`config.mk`:
```
export PLATFORM = asap7
export DESIGN_NAME = fetch_unit
export DESIGN_NICKNAME = d
export VERILOG_FILES = /design/src/rtl/cpu_pkg.sv /design/src/rtl/if_id_reg.sv /design/src/rtl/fetch_unit.sv
export SDC_FILE = /design/constraint.sdc
export NUM_CORES = 1
export LEC_CHECK = 0
export BUFFER_PORTS_ARGS = -buffer_cell BUFx2_ASAP7_75t_R
export CAP_MARGIN = 15
export CORE_MARGIN = 1
export CORE_UTILIZATION = 50
export CORNER = TC
export DETAILED_ROUTE_END_ITERATION = 8
export GPL_TIMING_DRIVEN = 1
export PLACE_DENSITY_LB_ADDON = 0.05
export SLEW_MARGIN = 15
export SYNTH_ARGS = -nofsm -noshare
export SYNTH_HDL_FRONTEND = slang
export SYNTH_HIERARCHICAL = 1
export SYNTH_MINIMUM_KEEP_SIZE = 0
export SYNTH_SLANG_ARGS = --single-unit
export TNS_END_PERCENT = 100
```
`constraint.sdc`:
```
# times in ps, capacitances in fF
create_clock -name clk_i -period 299 [get_ports clk_i]
set_input_delay 14.95 -clock clk_i [delete_from_list [all_inputs] [get_ports clk_i]]
set_output_delay 14.95 -clock clk_i [all_outputs]
set_load 3 [all_outputs]
```
`src/rtl/cpu_pkg.sv`:
```
// cpu_pkg: shared fetch-stage types and constants.
package cpu_pkg;
  localparam int ADDR_W_DEF = 32;
  localparam int INST_W_DEF = 32;
  localparam int PC_INC = 4;
  localparam logic [INST_W_DEF-1:0] NOP_INST = '0;
  typedef enum logic [1:0] {IDLE, FETCH, HOLD} fetch_state_e;
endpackage

```
`src/rtl/if_id_reg.sv`:
```
// if_id_reg: IF/ID pipeline register; bubble wins over load, otherwise holds.
module if_id_reg
  import cpu_pkg::*;
#(
  parameter int ADDR_W = ADDR_W_DEF,
  parameter int INST_W = INST_W_DEF
) (
  input  logic              clk_i,
  input  logic              rst_i,
  input  logic              load,
  input  logic              bubble,
  input  logic [ADDR_W-1:0] pc_d,
  input  logic [INST_W-1:0] inst_d,
  output logic [ADDR_W-1:0] pc,
  output logic [INST_W-1:0] inst,
  output logic              valid
);
  always_ff @(posedge clk_i or negedge rst_i)
    if (!rst_i) begin
      pc    <= '0;
      inst  <= INST_W'(NOP_INST);
      valid <= 1'b0;
    end else if (bubble) begin
      inst  <= INST_W'(NOP_INST);
      valid <= 1'b0;
    end else if (load) begin
      pc    <= pc_d;
      inst  <= inst_d;
      valid <= 1'b1;
    end
endmodule

```
`src/rtl/fetch_unit.sv`:
```
// fetch_unit: IF stage with PC, req/ack imem handshake, skid buffer and IF/ID register.
// Optional FETCH_PERF_CNT_EN adds saturating stall/bubble counters.
module fetch_unit
  import cpu_pkg::*;
#(
  parameter int              ADDR_W   = ADDR_W_DEF,
  parameter int              INST_W   = INST_W_DEF,
  parameter logic [ADDR_W-1:0] RESET_PC = '0
) (
  input  logic              clk_i,
  input  logic              rst_i,
  input  logic              start_i,
  input  logic              stall_i,
  input  logic              flush_i,
  input  logic [ADDR_W-1:0] branch_target_i,
  output logic              imem_req_o,
  output logic [ADDR_W-1:0] imem_addr_o,
  input  logic              imem_ack_i,
  input  logic [INST_W-1:0] imem_data_i,
  output logic [ADDR_W-1:0] if_id_pc_o,
  output logic [INST_W-1:0] if_id_inst_o,
`ifdef FETCH_PERF_CNT_EN
  output logic [31:0]       stall_cnt_o,
  output logic [31:0]       bubble_cnt_o,
`endif
  output logic              if_id_valid_o
);
  fetch_state_e state, state_nx;
  logic [ADDR_W-1:0] pc, skid_pc;
  logic [INST_W-1:0] skid_inst;
  logic skid_vld, active, fl, take, ld_mem, to_skid, ld_skid, bub;

  always_ff @(posedge clk_i or negedge rst_i)
    if (!rst_i) state <= IDLE;
    else state <= state_nx;

  always_comb begin
    state_nx = state;
    if (state == IDLE) state_nx = start_i ? FETCH : IDLE;
    else if (fl || ld_skid) state_nx = FETCH;
    else if (to_skid) state_nx = HOLD;
  end

  // Flush dominates every other action once fetching has started
  always_comb begin
    imem_req_o = state == FETCH;
    active     = state != IDLE;
    fl         = active && flush_i;
    take       = imem_req_o && imem_ack_i;
    ld_mem     = !fl && take && !stall_i;
    to_skid    = !fl && take && stall_i;
    ld_skid    = !fl && state == HOLD && skid_vld && !stall_i;
    bub        = fl || (imem_req_o && !imem_ack_i && !stall_i);
  end

  always_ff @(posedge clk_i or negedge rst_i)
    if (!rst_i) begin
      pc        <= RESET_PC;
      skid_pc   <= '0;
      skid_inst <= '0;
      skid_vld  <= 1'b0;
    end else begin
      pc        <= fl ? {branch_target_i[ADDR_W-1:2], 2'b00} :
                   (ld_mem || ld_skid) ? pc + ADDR_W'(PC_INC) : pc;
      skid_pc   <= to_skid ? pc : skid_pc;
      skid_inst <= to_skid ? imem_data_i : skid_inst;
      skid_vld  <= to_skid ? 1'b1 : (fl || ld_skid) ? 1'b0 : skid_vld;
    end

  assign imem_addr_o = pc;

  if_id_reg #(.ADDR_W(ADDR_W), .INST_W(INST_W)) u_if_id (
    .clk_i  (clk_i),
    .rst_i  (rst_i),
    .load   (ld_mem || ld_skid),
    .bubble (bub),
    .pc_d   (ld_skid ? skid_pc : pc),
    .inst_d (ld_skid ? skid_inst : imem_data_i),
    .pc     (if_id_pc_o),
    .inst   (if_id_inst_o),
    .valid  (if_id_valid_o)
  );

`ifdef FETCH_PERF_CNT_EN
  always_ff @(posedge clk_i or negedge rst_i)
    if (!rst_i) begin
      stall_cnt_o  <= '0;
      bubble_cnt_o <= '0;
    end else begin
      stall_cnt_o  <= (active && stall_i && ~&stall_cnt_o) ? stall_cnt_o + 32'd1 : stall_cnt_o;
      bubble_cnt_o <= (bub && ~&bubble_cnt_o) ? bubble_cnt_o + 32'd1 : bubble_cnt_o;
    end
`endif
endmodule
```
==> flow_summary.rst, run 1 <==
.. list-table::
   :header-rows: 1

   * - Metric
     - Value
   * - Xor/xnor cell area share of the yosys netlist
     - 0
   * - TNS Setup
     - -18.0 ps
   * - Fraction of the core area covered by cells at the end of the flow
     - 0.694
   * - Post-CTS clock slew at the launch and capture registers of the worst setup and hold paths
     - between 15 and 20 ps
   * - Sequential share of power
     - 0.381
   * - TritonCTS clock tree
     - built
   * - Hold Violations, Final
     - 0
   * - Global placement routability congestion
     - approximately 0.54
   * - Fmax
     - roughly 3.3 GHz
   * - Number of global-route vias before repair
     - 9215
   * - Detailed Route WL
     - approximately 2.8 mm
   * - Worst IR Drop VDD
     - about 4.7 mV
   * - Iteration-0 DRC Markers
     - roughly 280
   * - Maximum fanout along the worst path
     - 8
   * - Total number of vias
     - 10.2k
   * - Static Leakage
     - 127 nW
   * - Main flop type after synthesis
     - DFFASRHQNx1_ASAP7_75t_R
   * - Critical Path End Type
     - flip-flop
   * - Arrival time worst endpoint
     - 365 ps
   * - Final period util
     - 1.01
   * - Final Net Count
     - approximately 1.5k
   * - Power per unit of standard cell area
     - around 13000 mW/mm2
   * - H-tree depth
     - 4
   * - Internal Pwr Total
     - ~1.4 mW
   * - Area of the core
     - between 200 and 250 um2
   * - Classification of the worst-slack hold path
     - input pin to flip-flop
   * - Share of cells above drive strength 1
     - 0.440
   * - Max-Slew Margin vs Limit
     - 0.445
   * - Number of optimization iterations in the first detailed-route pass
     - 4
   * - Antenna diode count
     - 0
   * - M4 global-route usage
     - 0.0303
   * - Detailed-routing wirelength on M2
     - between 1 and 1.5 mm
   * - Setup slack after layout
     - -2.02 ps
   * - Die boundary height
     - around 18 um
   * - TritonCTS Buffers
     - 17
   * - Clock latency on the worst-skew pair
     - about 90 ps
   * - Slowest stage delay, CP
     - between 60 and 70 ps
   * - Total standard cell area after synthesis
     - approximately 130 um2
   * - Warnings, synthesis
     - 33
   * - Library cell occupying the most area in the post-synthesis netlist
     - DFFASRHQNx1_ASAP7_75t_R
   * - Grt M3 use
     - 0.207
   * - IO buf count
     - approximately 160
   * - Critical path launch point type
     - flip-flop
   * - Length of routed M3 wiring
     - ~1.4 mm
   * - Starting utilization of the core area
     - 0.509
   * - Max-slew violation count
     - 0
   * - Post-Synthesis Mean Instance Area
     - ~0.14 um2
   * - Result of the run
     - finished, violations left
   * - Proportion of register bits with asynchronous set or reset after synthesis
     - 1.00
   * - Transition at the pin with the smallest max-transition slack
     - approximately 180 ps
   * - Final Cell Area
     - 173 um2
   * - Antenna viol nets, final
     - 0
   * - Final hold slack
     - between 2 and 3 ps
   * - Post-synthesis register bit count
     - 160
   * - Routed length on M4
     - 268 um
   * - Ranking of synthesized cells by instance count
     - DFFASRHQNx1_ASAP7_75t_R (160), INVx1_ASAP7_75t_R (105), AO21x1_ASAP7_75t_R (104)
   * - Combined global-route utilization of all metal layers
     - 0.104
   * - Required time of the critical path
     - around 360 ps
   * - Final routed wire length divided by cell count
     - about 1.8 um
   * - Failing checks
     - setup timing
   * - Top-level port count
     - approximately 170
   * - Final setup fails
     - 14
   * - Main combinational cell family by area after synthesis
     - compound AO/OA/AOI/OAI gates
   * - Area fraction of the dominant cell type after synthesis
     - 0.479
   * - Post-synthesis compound-gate area fraction
     - 0.230
   * - Logic pwr share
     - 0.370
   * - TritonCTS sink count
     - 160
   * - Unique cell type count in the Yosys netlist
     - 38
   * - Detailed-route DRC error count
     - 0
   * - Post-Route Skew
     - 7.71 ps
   * - Buffers from clock root to sink, at most
     - 2
   * - Row count
     - 58
   * - Net switching power figure
     - slightly below 0.8 mW
   * - Chain of cells forming the critical path
     - INVx2 -> OR3x1 -> BUFx3 -> OR3x1 -> BUFx6f -> BUFx6f -> NOR2x1 -> AO21x1 -> OA211x2
   * - Cell at the root of the clock tree
     - BUFx4_ASAP7_75t_R
   * - Seq/Total Area, Yosys
     - 0.479
   * - CP max stage cell
     - DFFASRHQNx1_ASAP7_75t_R
   * - Total cell area at the placement stage
     - about 150 um2
   * - Layout-stage area growth over the synthesis result
     - 36.3%
   * - Final critical delay including setup and external delays
     - ~300 ps
   * - Unrepaired setup endpoints after global routing
     - true
   * - Switching power as a share of total power
     - 0.354
   * - Post-synthesis share of cell area spent on and, or, nand and nor gates
     - 0.203
   * - Maximum number of pins on one net before global-route repair
     - 65
   * - Post-synthesis cell count
     - between 900 and 1k
   * - M2 routing resource usage after global routing
     - 0.250
   * - Share of synthesized cell area in full adder, half adder and majority cells
     - 0
   * - Wire length of the first global-routing pass
     - approximately 4.4 mm
   * - Vias per cell
     - between 6 and 7
   * - Critical path buffer and inverter count
     - 4
   * - Count leader, synth
     - DFFASRHQNx1_ASAP7_75t_R
   * - Share of power burned in the clock network
     - 0.249
   * - Top cells by area in the synthesized netlist
     - DFFASRHQNx1_ASAP7_75t_R (48%), AO21x1_ASAP7_75t_R (7.2%), NAND2x1_ASAP7_75t_R (6.5%)
   * - Sum of net half-perimeters after detailed placement
     - roughly 1.9 mm
   * - Worst Path Class, Setup
     - flip-flop to flip-flop
   * - Max cap viols
     - 0
   * - Busiest layer in global routing
     - M2
   * - Die Outline Area
     - 321 um2
   * - Gate family responsible for the most delay along the worst path
     - buffers and inverters
   * - Remaining global-route overflow
     - 0
   * - Die width
     - roughly 18 um
metrics by stage:
stage	setup slack (ps)	total power, mW	cells
CTS	0.486	2.23	1553
global placement	11.6	1.61	1332
finish	-2.02	2.24	1583
detailed placement	9.36	1.61	1332
global route	-9.82	2.32	1583
floorplan	-18.7	1.41	1063
area by class of cell:
class                           instances  area (um2)
Clock buffer                           20        3.82
Clock inverter                         12        1.63
Fill cell                            1379        76.0
Inverter                              108        4.93
Multi-Input combinational cell        564        55.8
Sequential cell                       160        60.7
Tap cell                              116        3.38
Tie cell                              164        7.17
Timing Repair Buffer                  438        35.1
Timing Repair inverter                  1       0.117
cell usage in the layout, fill, tap and decap left out, drive strengths merged, types with 2 or more instances in the layout:
cell and n:
NOR3 3, OAI21 9, OR3 21, OA211 36, NOR2 77, OR4 19, AND2 7, AND4 3
AOI21 3, INV 119, NAND2 95, AND3 39, AO21 124, TIELO 4, TIEHI 160, OAI22 3
AO32 4, DFFASRHQN 160, AOI22 6, AO22 12, OA21 77, OA22 3, CKINVDC 2, AO221 2
OR2 10, OR5 6, BUF 458, AND5 2
worst paths after layout:
kind                                      from                to  slack (ps)  cells after the start
max in group asynchronous                rst_i   imem_addr_o[16]         213                      5
setup reg to reg                      state[0]  u_if_id/inst[11]          -2                      9
hold / removal             branch_target_i[14]   imem_addr_o[14]           3                      5
hold reg to reg                       skid_vld          skid_vld          60                      1
setup / recovery                      state[0]  u_if_id/inst[11]          -2                      9
min in group asynchronous                rst_i     skid_inst[24]           9                      5
repair_timing:
action,4_1_cts,5_1_grt
endpoints found under the setup margin,0,53
resized for setup,0,35
endpoints found under the hold margin,134,17
setup buffers,0,11
hold buffers,189,17
worst register-to-register path, delay by kind of cell, from the launching register on:
family	cells	stage delay (ps)
compound gates	2	42
buf+inv	4	92
flops	1	63
simple gates	3	84
flip-flops by register name (all words and copies together) (netlist names):
register       count
skid_inst         32
skid_pc           30
u_if_id/valid      1
state              2
skid_vld           1
u_if_id/pc        32
imem_addr_o       30
u_if_id/inst      32
power groups by stage:
stage	logic [mW]	registers (mW)	clock network, mW
after floorplan	0.544	0.864	0
after global placement	0.741	0.865	0
after detailed placement	0.744	0.866	0
after CTS	0.815	0.854	0.563
after global routing	0.872	0.864	0.582
final	0.831	0.855	0.559
cells by family (layout without fill, tap and decap cells):
group,count (synthesis),count (layout)
buffers and inverters,175,579
AOI/OAI and AO/OA,281,281
DFF,160,160
and+or+nand+nor,283,283
other,3,164
per-layer routing:
layer / vias to the layer above / part of all wire
M3: 591 / 0.49
M7: - / 0
M1: 3967 / -
M6: 0 / 0
M4: 93 / 0.096
M2: 5557 / 0.39
M5: 0 / 0.029
(Power assumes the default switching activity.)
==> run 2, diff against run 1 <==
Settings changed: CTS_BUF_LIST from default to BUFx16f_ASAP7_75t_R, HOLD_SLACK_MARGIN from default to 5.0.
==> flow_summary.rst, run 2 (synthesis results as in run 1) <==
.. list-table::
   :header-rows: 1

   * - Metric
     - Value
   * - Result of the run
     - finished, violations left
   * - Failing checks
     - setup timing
   * - Slowest stage delay, CP
     - 62 ps
   * - Maximum number of pins on one net before global-route repair
     - 65
   * - Fraction of the core area covered by cells at the end of the flow
     - 0.672
   * - Global placement routability congestion
     - roughly 0.54
   * - Required time of the critical path
     - ~340 ps
   * - Busiest layer in global routing
     - M2
   * - Final hold slack
     - slightly below 6 ps
   * - Total cell area at the placement stage
     - 149 um2
   * - Cell at the root of the clock tree
     - BUFx16f_ASAP7_75t_R
   * - Number of optimization iterations in the first detailed-route pass
     - 3
   * - Antenna viol nets, final
     - 0
   * - Share of cells above drive strength 1
     - 0.396
   * - Count of placed standard cells including taps
     - 1332
   * - M4 global-route usage
     - 0.0291
   * - Sum of net half-perimeters after detailed placement
     - 1.88 mm
   * - Final Net Count
     - between 1k and 1.5k
   * - Maximum fanout along the worst path
     - 9
   * - Unrepaired setup endpoints after global routing
     - true
   * - Worst slack after detailed placement
     - 9.36 ps
   * - Final period util
     - 1.01
   * - Final setup fails
     - 12
   * - Chain of cells forming the critical path
     - INVx2 -> OR3x1 -> BUFx3 -> OR3x1 -> BUFx6f -> BUFx6f -> NOR2x1 -> AO21x1 -> OA211x2
   * - Detailed Route WL
     - between 2 and 3 mm
   * - Critical Path End Type
     - flip-flop
   * - Number of global-route vias before repair
     - between 8k and 9k
   * - TNS Setup
     - -9.09 ps
   * - Arrival time worst endpoint
     - 342 ps
   * - Post-route insts no fill
     - around 1.5k
   * - Registers with the highest flip-flop counts
     - skid_inst: 32 flops, u_if_id/inst: 32 flops, u_if_id/pc: 32 flops
   * - Detailed-route DRC error count
     - 0
   * - Top-level port count
     - approximately 170
   * - Die width
     - roughly 18 um
   * - TritonCTS Buffers
     - 17
   * - H-tree depth
     - 4
   * - M2 routing resource usage after global routing
     - 0.243
   * - Max-slew violation count
     - 0
   * - Transition at the pin with the smallest max-transition slack
     - 178 ps
   * - Antenna diode count
     - 0
   * - Wire length of the first global-routing pass
     - roughly 4.3 mm
   * - Starting utilization of the core area
     - 0.509
   * - Critical path buffer and inverter count
     - 4
   * - Final Cell Area
     - 167 um2
   * - Max cap viols
     - 0
   * - Worst IR Drop VDD
     - between 7 and 8 mV
   * - Max-Slew Margin vs Limit
     - 0.443
   * - Critical path launch point type
     - flip-flop
   * - Highest-count cells in the layout ignoring fill and taps
     - BUFx2_ASAP7_75t_R (267), DFFASRHQNx1_ASAP7_75t_R (160), TIEHIx1_ASAP7_75t_R (160)
   * - Static Leakage
     - 122 nW
   * - Area of the core
     - 249 um2
   * - Overall Power
     - around 2.4 mW
   * - Final critical delay including setup and external delays
     - about 300 ps
   * - CP max stage cell
     - DFFASRHQNx1_ASAP7_75t_R
   * - Combined global-route utilization of all metal layers
     - 0.101
   * - Grt M3 use
     - 0.200
   * - IO buf count
     - approximately 160
   * - Final routed wire length divided by cell count
     - ~1.8 um
   * - Power per unit of standard cell area
     - 14100 mW/mm2
   * - Post-CTS clock slew at the launch and capture registers of the worst setup and hold paths
     - between 15 and 20 ps
   * - Hold Violations, Final
     - 0
   * - Buffers from clock root to sink, at most
     - 2
   * - Most frequent standard cell in the layout excluding fill and tap cells
     - BUFx2_ASAP7_75t_R
   * - Remaining global-route overflow
     - 0
   * - Fmax
     - 3.32 GHz
   * - Total number of vias
     - slightly below 10k
   * - Die Outline Area
     - about 320 um2
   * - Setup slack after layout
     - -1.76 ps
   * - TritonCTS clock tree
     - built
   * - Row count
     - between 50 and 60
   * - TritonCTS sink count
     - 160
   * - Worst Path Class, Setup
     - flip-flop to flip-flop
   * - Post-Route Skew
     - around 5.9 ps
   * - Vias per cell
     - around 6.6
   * - Gate family responsible for the most delay along the worst path
     - buffers and inverters
   * - Iteration-0 DRC Markers
     - around 270
   * - Clock latency on the worst-skew pair
     - 62 ps
   * - Die boundary height
     - 17.9 um
   * - Classification of the worst-slack hold path
     - input pin to asynchronous set/reset pin
   * - Layout-stage area growth over the synthesis result
     - 31.8%
## run 2: layer usage
layer,routed length (um),vias to the layer above
M4,258,104
M1,-,3761
M5,89,0
M6,0,0
M7,0,-
M2,1060,5371
M3,1320,589
## run 2: cell type report
cell class	count	area (um2)
clock buffer	17	5.45
clock inverter	15	1.79
fill	1404	81.6
inverter	108	4.93
multi-input combinational	564	55.7
sequential	160	60.7
tap	116	3.38
tie	164	7.17
timing repair buffer	335	27.6
timing repair inverter	1	0.321
## run 2: final timing paths
| path | start | to | slack, ps | depth (start not counted) |
|---|---|---|---|---|
| max | state[0] | u_if_id/inst[29] | -2 | 9 |
| min | rst_i | skid_inst[24] | 6 | 3 |
| max reg2reg | state[0] | u_if_id/inst[29] | -2 | 9 |
| min reg2reg | skid_vld | skid_vld | 60 | 1 |
| max in group asynchronous | rst_i | imem_addr_o[16] | 222 | 3 |
| min in group clk_i | imem_data_i[24] | skid_inst[24] | 9 | 4 |
## run 2: timing repair
item,CTS,global route
setup buffers,0,9
setup endpoints to repair,0,44
endpoints found under the hold margin,101,0
hold buffers,105,0
gates resized for setup,0,32
## run 2: where the power goes
| part | total, mW | internal [mW] | leakage [nW] | switching (mW) |
|---|---|---|---|---|
| logic | 0.779 | 0.379 | 84.6 | 0.401 |
| registers | 0.858 | 0.749 | 27.5 | 0.109 |
| clock network | 0.717 | 0.415 | 10.3 | 0.302 |
## run 2: worst min-delay path, stage by stage
cell and delay [ps]:
BUFx2_ASAP7_75t_R 13, BUFx4_ASAP7_75t_R 28, BUFx6f_ASAP7_75t_R 38
==> run 3, diff against run 2 <==
Settings changed: CORE_UTILIZATION 50 to 52.
==> flow_summary.rst, run 3 (synthesis results as in run 1) <==
.. list-table::
   :header-rows: 1

   * - Metric
     - Value
   * - Total cell area at the placement stage
     - 149 um2
   * - Gate family responsible for the most delay along the worst path
     - simple AND/OR/NAND/NOR gates
   * - Combined global-route utilization of all metal layers
     - 0.105
   * - Most frequent standard cell in the layout excluding fill and tap cells
     - BUFx2_ASAP7_75t_R
   * - Power per unit of standard cell area
     - ~14000 mW/mm2
   * - Antenna diode count
     - 0
   * - Vias per cell
     - around 6.5
   * - Slowest stage delay, CP
     - 67 ps
   * - Area of combinational cells with multiple inputs
     - approximately 55 um2
   * - Buffers from clock root to sink, at most
     - 2
   * - Top-level port count
     - 168
   * - Sequential standard cell area
     - roughly 61 um2
   * - Clock latency on the worst-skew pair
     - 64 ps
   * - Maximum number of pins on one net before global-route repair
     - a little under 60
   * - Sum of net half-perimeters after detailed placement
     - between 1.5 and 2 mm
   * - Worst reg-to-reg setup slack
     - between 6 and 7 ps
   * - Starting utilization of the core area
     - 0.529
   * - Worst IR Drop VDD
     - 5.31 mV
   * - Final routed wire length divided by cell count
     - between 1.5 and 2 um
   * - Critical path launch point type
     - flip-flop
   * - Layout-stage area growth over the synthesis result
     - 30.6%
   * - Capture point of the worst reg-to-reg path
     - u_if_id/pc[25]
   * - Antenna viol nets, final
     - 0
   * - Critical path buffer and inverter count
     - 2
   * - Die width
     - 17.6 um
   * - Post-CTS clock slew at the launch and capture registers of the worst setup and hold paths
     - roughly 15 ps
   * - TritonCTS sink count
     - between 150 and 200
   * - Share of power burned in the clock network
     - 0.309
   * - TritonCTS clock tree
     - built
   * - Detailed Route WL
     - between 2 and 3 mm
   * - Iteration-0 DRC Markers
     - about 200
   * - Worst reg-to-reg path cell count
     - 6
   * - Wire length of the first global-routing pass
     - around 4.3 mm
   * - Number of optimization iterations in the first detailed-route pass
     - 3
   * - Transition at the pin with the smallest max-transition slack
     - approximately 190 ps
   * - Max cap viols
     - 0
   * - Max-slew violation count
     - 0
   * - Hold Violations, Final
     - 0
   * - CP max stage cell
     - DFFASRHQNx1_ASAP7_75t_R
   * - Final period util
     - 0.977
   * - Internal Pwr Total
     - about 1.5 mW
   * - Result of the run
     - finished, final reports clean
   * - Switching power as a share of total power
     - 0.345
   * - Area of the core
     - roughly 240 um2
   * - Remaining global-route overflow
     - 0
   * - Highest-count cells in the layout ignoring fill and taps
     - BUFx2_ASAP7_75t_R (271), DFFASRHQNx1_ASAP7_75t_R (160), TIEHIx1_ASAP7_75t_R (160)
   * - Arrival time worst endpoint
     - roughly 330 ps
   * - Die boundary height
     - between 15 and 20 um
   * - Fraction of the core area covered by cells at the end of the flow
     - 0.691
   * - Critical path depth
     - 6
   * - Start point of the worst hold path
     - branch_target_i[6]
   * - Final Net Count
     - between 1k and 1.5k
   * - Final critical delay including setup and external delays
     - a little under 300 ps
   * - Startpoint of the worst register-to-register path
     - state[1]
   * - IO buf count
     - between 150 and 200
   * - Critical Path End Type
     - flip-flop
   * - TritonCTS Buffers
     - 17
   * - Number of global-route vias before repair
     - about 8.8k
   * - Chain of cells forming the critical path
     - BUFx3 -> AO21x1 -> AND2x6 -> BUFx10 -> AND3x1 -> AO21x2
   * - Classification of the worst-slack hold path
     - input pin to flip-flop
   * - Final hold slack
     - between 8 and 9 ps
   * - Final Cell Area
     - between 150 and 200 um2
   * - Share of cells above drive strength 1
     - 0.386
   * - Die Outline Area
     - slightly above 300 um2
   * - Post-Route Skew
     - ~11 ps
   * - Total number of vias
     - between 9k and 10k
   * - Registers with the highest flip-flop counts
     - skid_inst: 32 flops, u_if_id/inst: 32 flops, u_if_id/pc: 32 flops
   * - Capturing element of the worst setup path
     - u_if_id/pc[25]
   * - Required time of the critical path
     - around 340 ps
   * - Global placement routability congestion
     - between 0.5 and 0.6
   * - Final setup fails
     - 0
   * - H-tree depth
     - 4
   * - Worst Path Class, Setup
     - flip-flop to flip-flop
   * - Max-Slew Margin vs Limit
     - 0.396
   * - Fmax
     - around 3.4 GHz
   * - Static Leakage
     - roughly 120 nW
   * - Detailed-route DRC error count
     - 0
   * - Worst setup path startpoint
     - state[1]
   * - Unrepaired setup endpoints after global routing
     - false
   * - Sequential share of power
     - 0.363
   * - Logic pwr share
     - 0.328
   * - Cell at the root of the clock tree
     - BUFx16f_ASAP7_75t_R
   * - Row count
     - 57
   * - Filler instances
     - around 1.4k
   * - Maximum fanout along the worst path
     - 33
   * - Net switching power figure
     - 0.814 mW
## run 3: cell count changes in the layout (fill, tap and decap cells not counted), moves of 3 or more
cell / before / now
BUFx3_ASAP7_75t_R: 39 / 34
BUFx2_ASAP7_75t_R: 267 / 271
NAND2x1_ASAP7_75t_R: 83 / 93
NAND2x2_ASAP7_75t_R: 12 / 2
BUFx12f_ASAP7_75t_R: 3 / 0
BUFx6f_ASAP7_75t_R: 21 / 25
## run 3: final cells by class
type | count | share of cell area
Clock buffer | 17 | 0.0330
Clock inverter | 15 | 0.0132
Inverter | 108 | 0.0298
Multi-Input combinational cell | 564 | 0.332
Sequential cell | 160 | 0.367
Tap cell | 114 | 0.0201
Tie cell | 164 | 0.0434
Timing Repair Buffer | 332 | 0.161
## run 3: how the worst min path moves through the flow
stage	end	slack (ps)	cells past startpoint
after floorplan	imem_addr_o[10]	-6	0
after global placement	skid_inst[26]	41	2
after detailed placement	skid_inst[26]	42	2
after CTS	imem_addr_o[4]	6	4
after global routing	imem_addr_o[6]	7	5
final	imem_addr_o[6]	8	5
## run 3: what timing repair did
item	CTS	global route
setup buffers	0	2
resized for setup	0	3
endpoints found under the setup margin	0	46
endpoints found under the hold margin	143	1
hold buffers	108	1
## run 3: power by group through the flow
stage	combinational, mW	clock (mW)	sequential, mW
6_report	0.775	0.729	0.856
5_1_grt	0.811	0.755	0.865
4_1_cts	0.774	0.735	0.857
3_5_place_dp	0.747	0	0.867
3_3_place_gp	0.744	0	0.865
2_1_floorplan	0.544	0	0.864
## run 3: worst register-to-register path, stage by stage, from the launching register on
cell and delay [ps]:
DFFASRHQNx1_ASAP7_75t_R 67, BUFx3_ASAP7_75t_R 32, AO21x1_ASAP7_75t_R 44, AND2x6_ASAP7_75t_R 41, BUFx10_ASAP7_75t_R 36, AND3x1_ASAP7_75t_R 34, AO21x2_ASAP7_75t_R 17
## run 3: layer usage
layer | vias up | GRT usage | routed length [um]
M1 | 3753 | - | -
M2 | 5284 | 0.257 | 1040
M3 | 514 | 0.206 | 1290
M4 | 94 | 0.0265 | 251
M5 | 0 | 0.0274 | 88
M6 | 0 | 0 | 0
M7 | - | 0 | 0
## run 3: stage by stage
stage	instances	setup TNS [ps]	total power, mW	setup WS (ps)
global placement	1331	0	1.61	12.6
CTS	1471	0	2.37	4.46
global route	1474	0	2.43	0.925
floorplan	1063	-1025	1.41	-18.7
detailed placement	1331	0	1.61	8.34
finish	1474	0	2.36	7.00
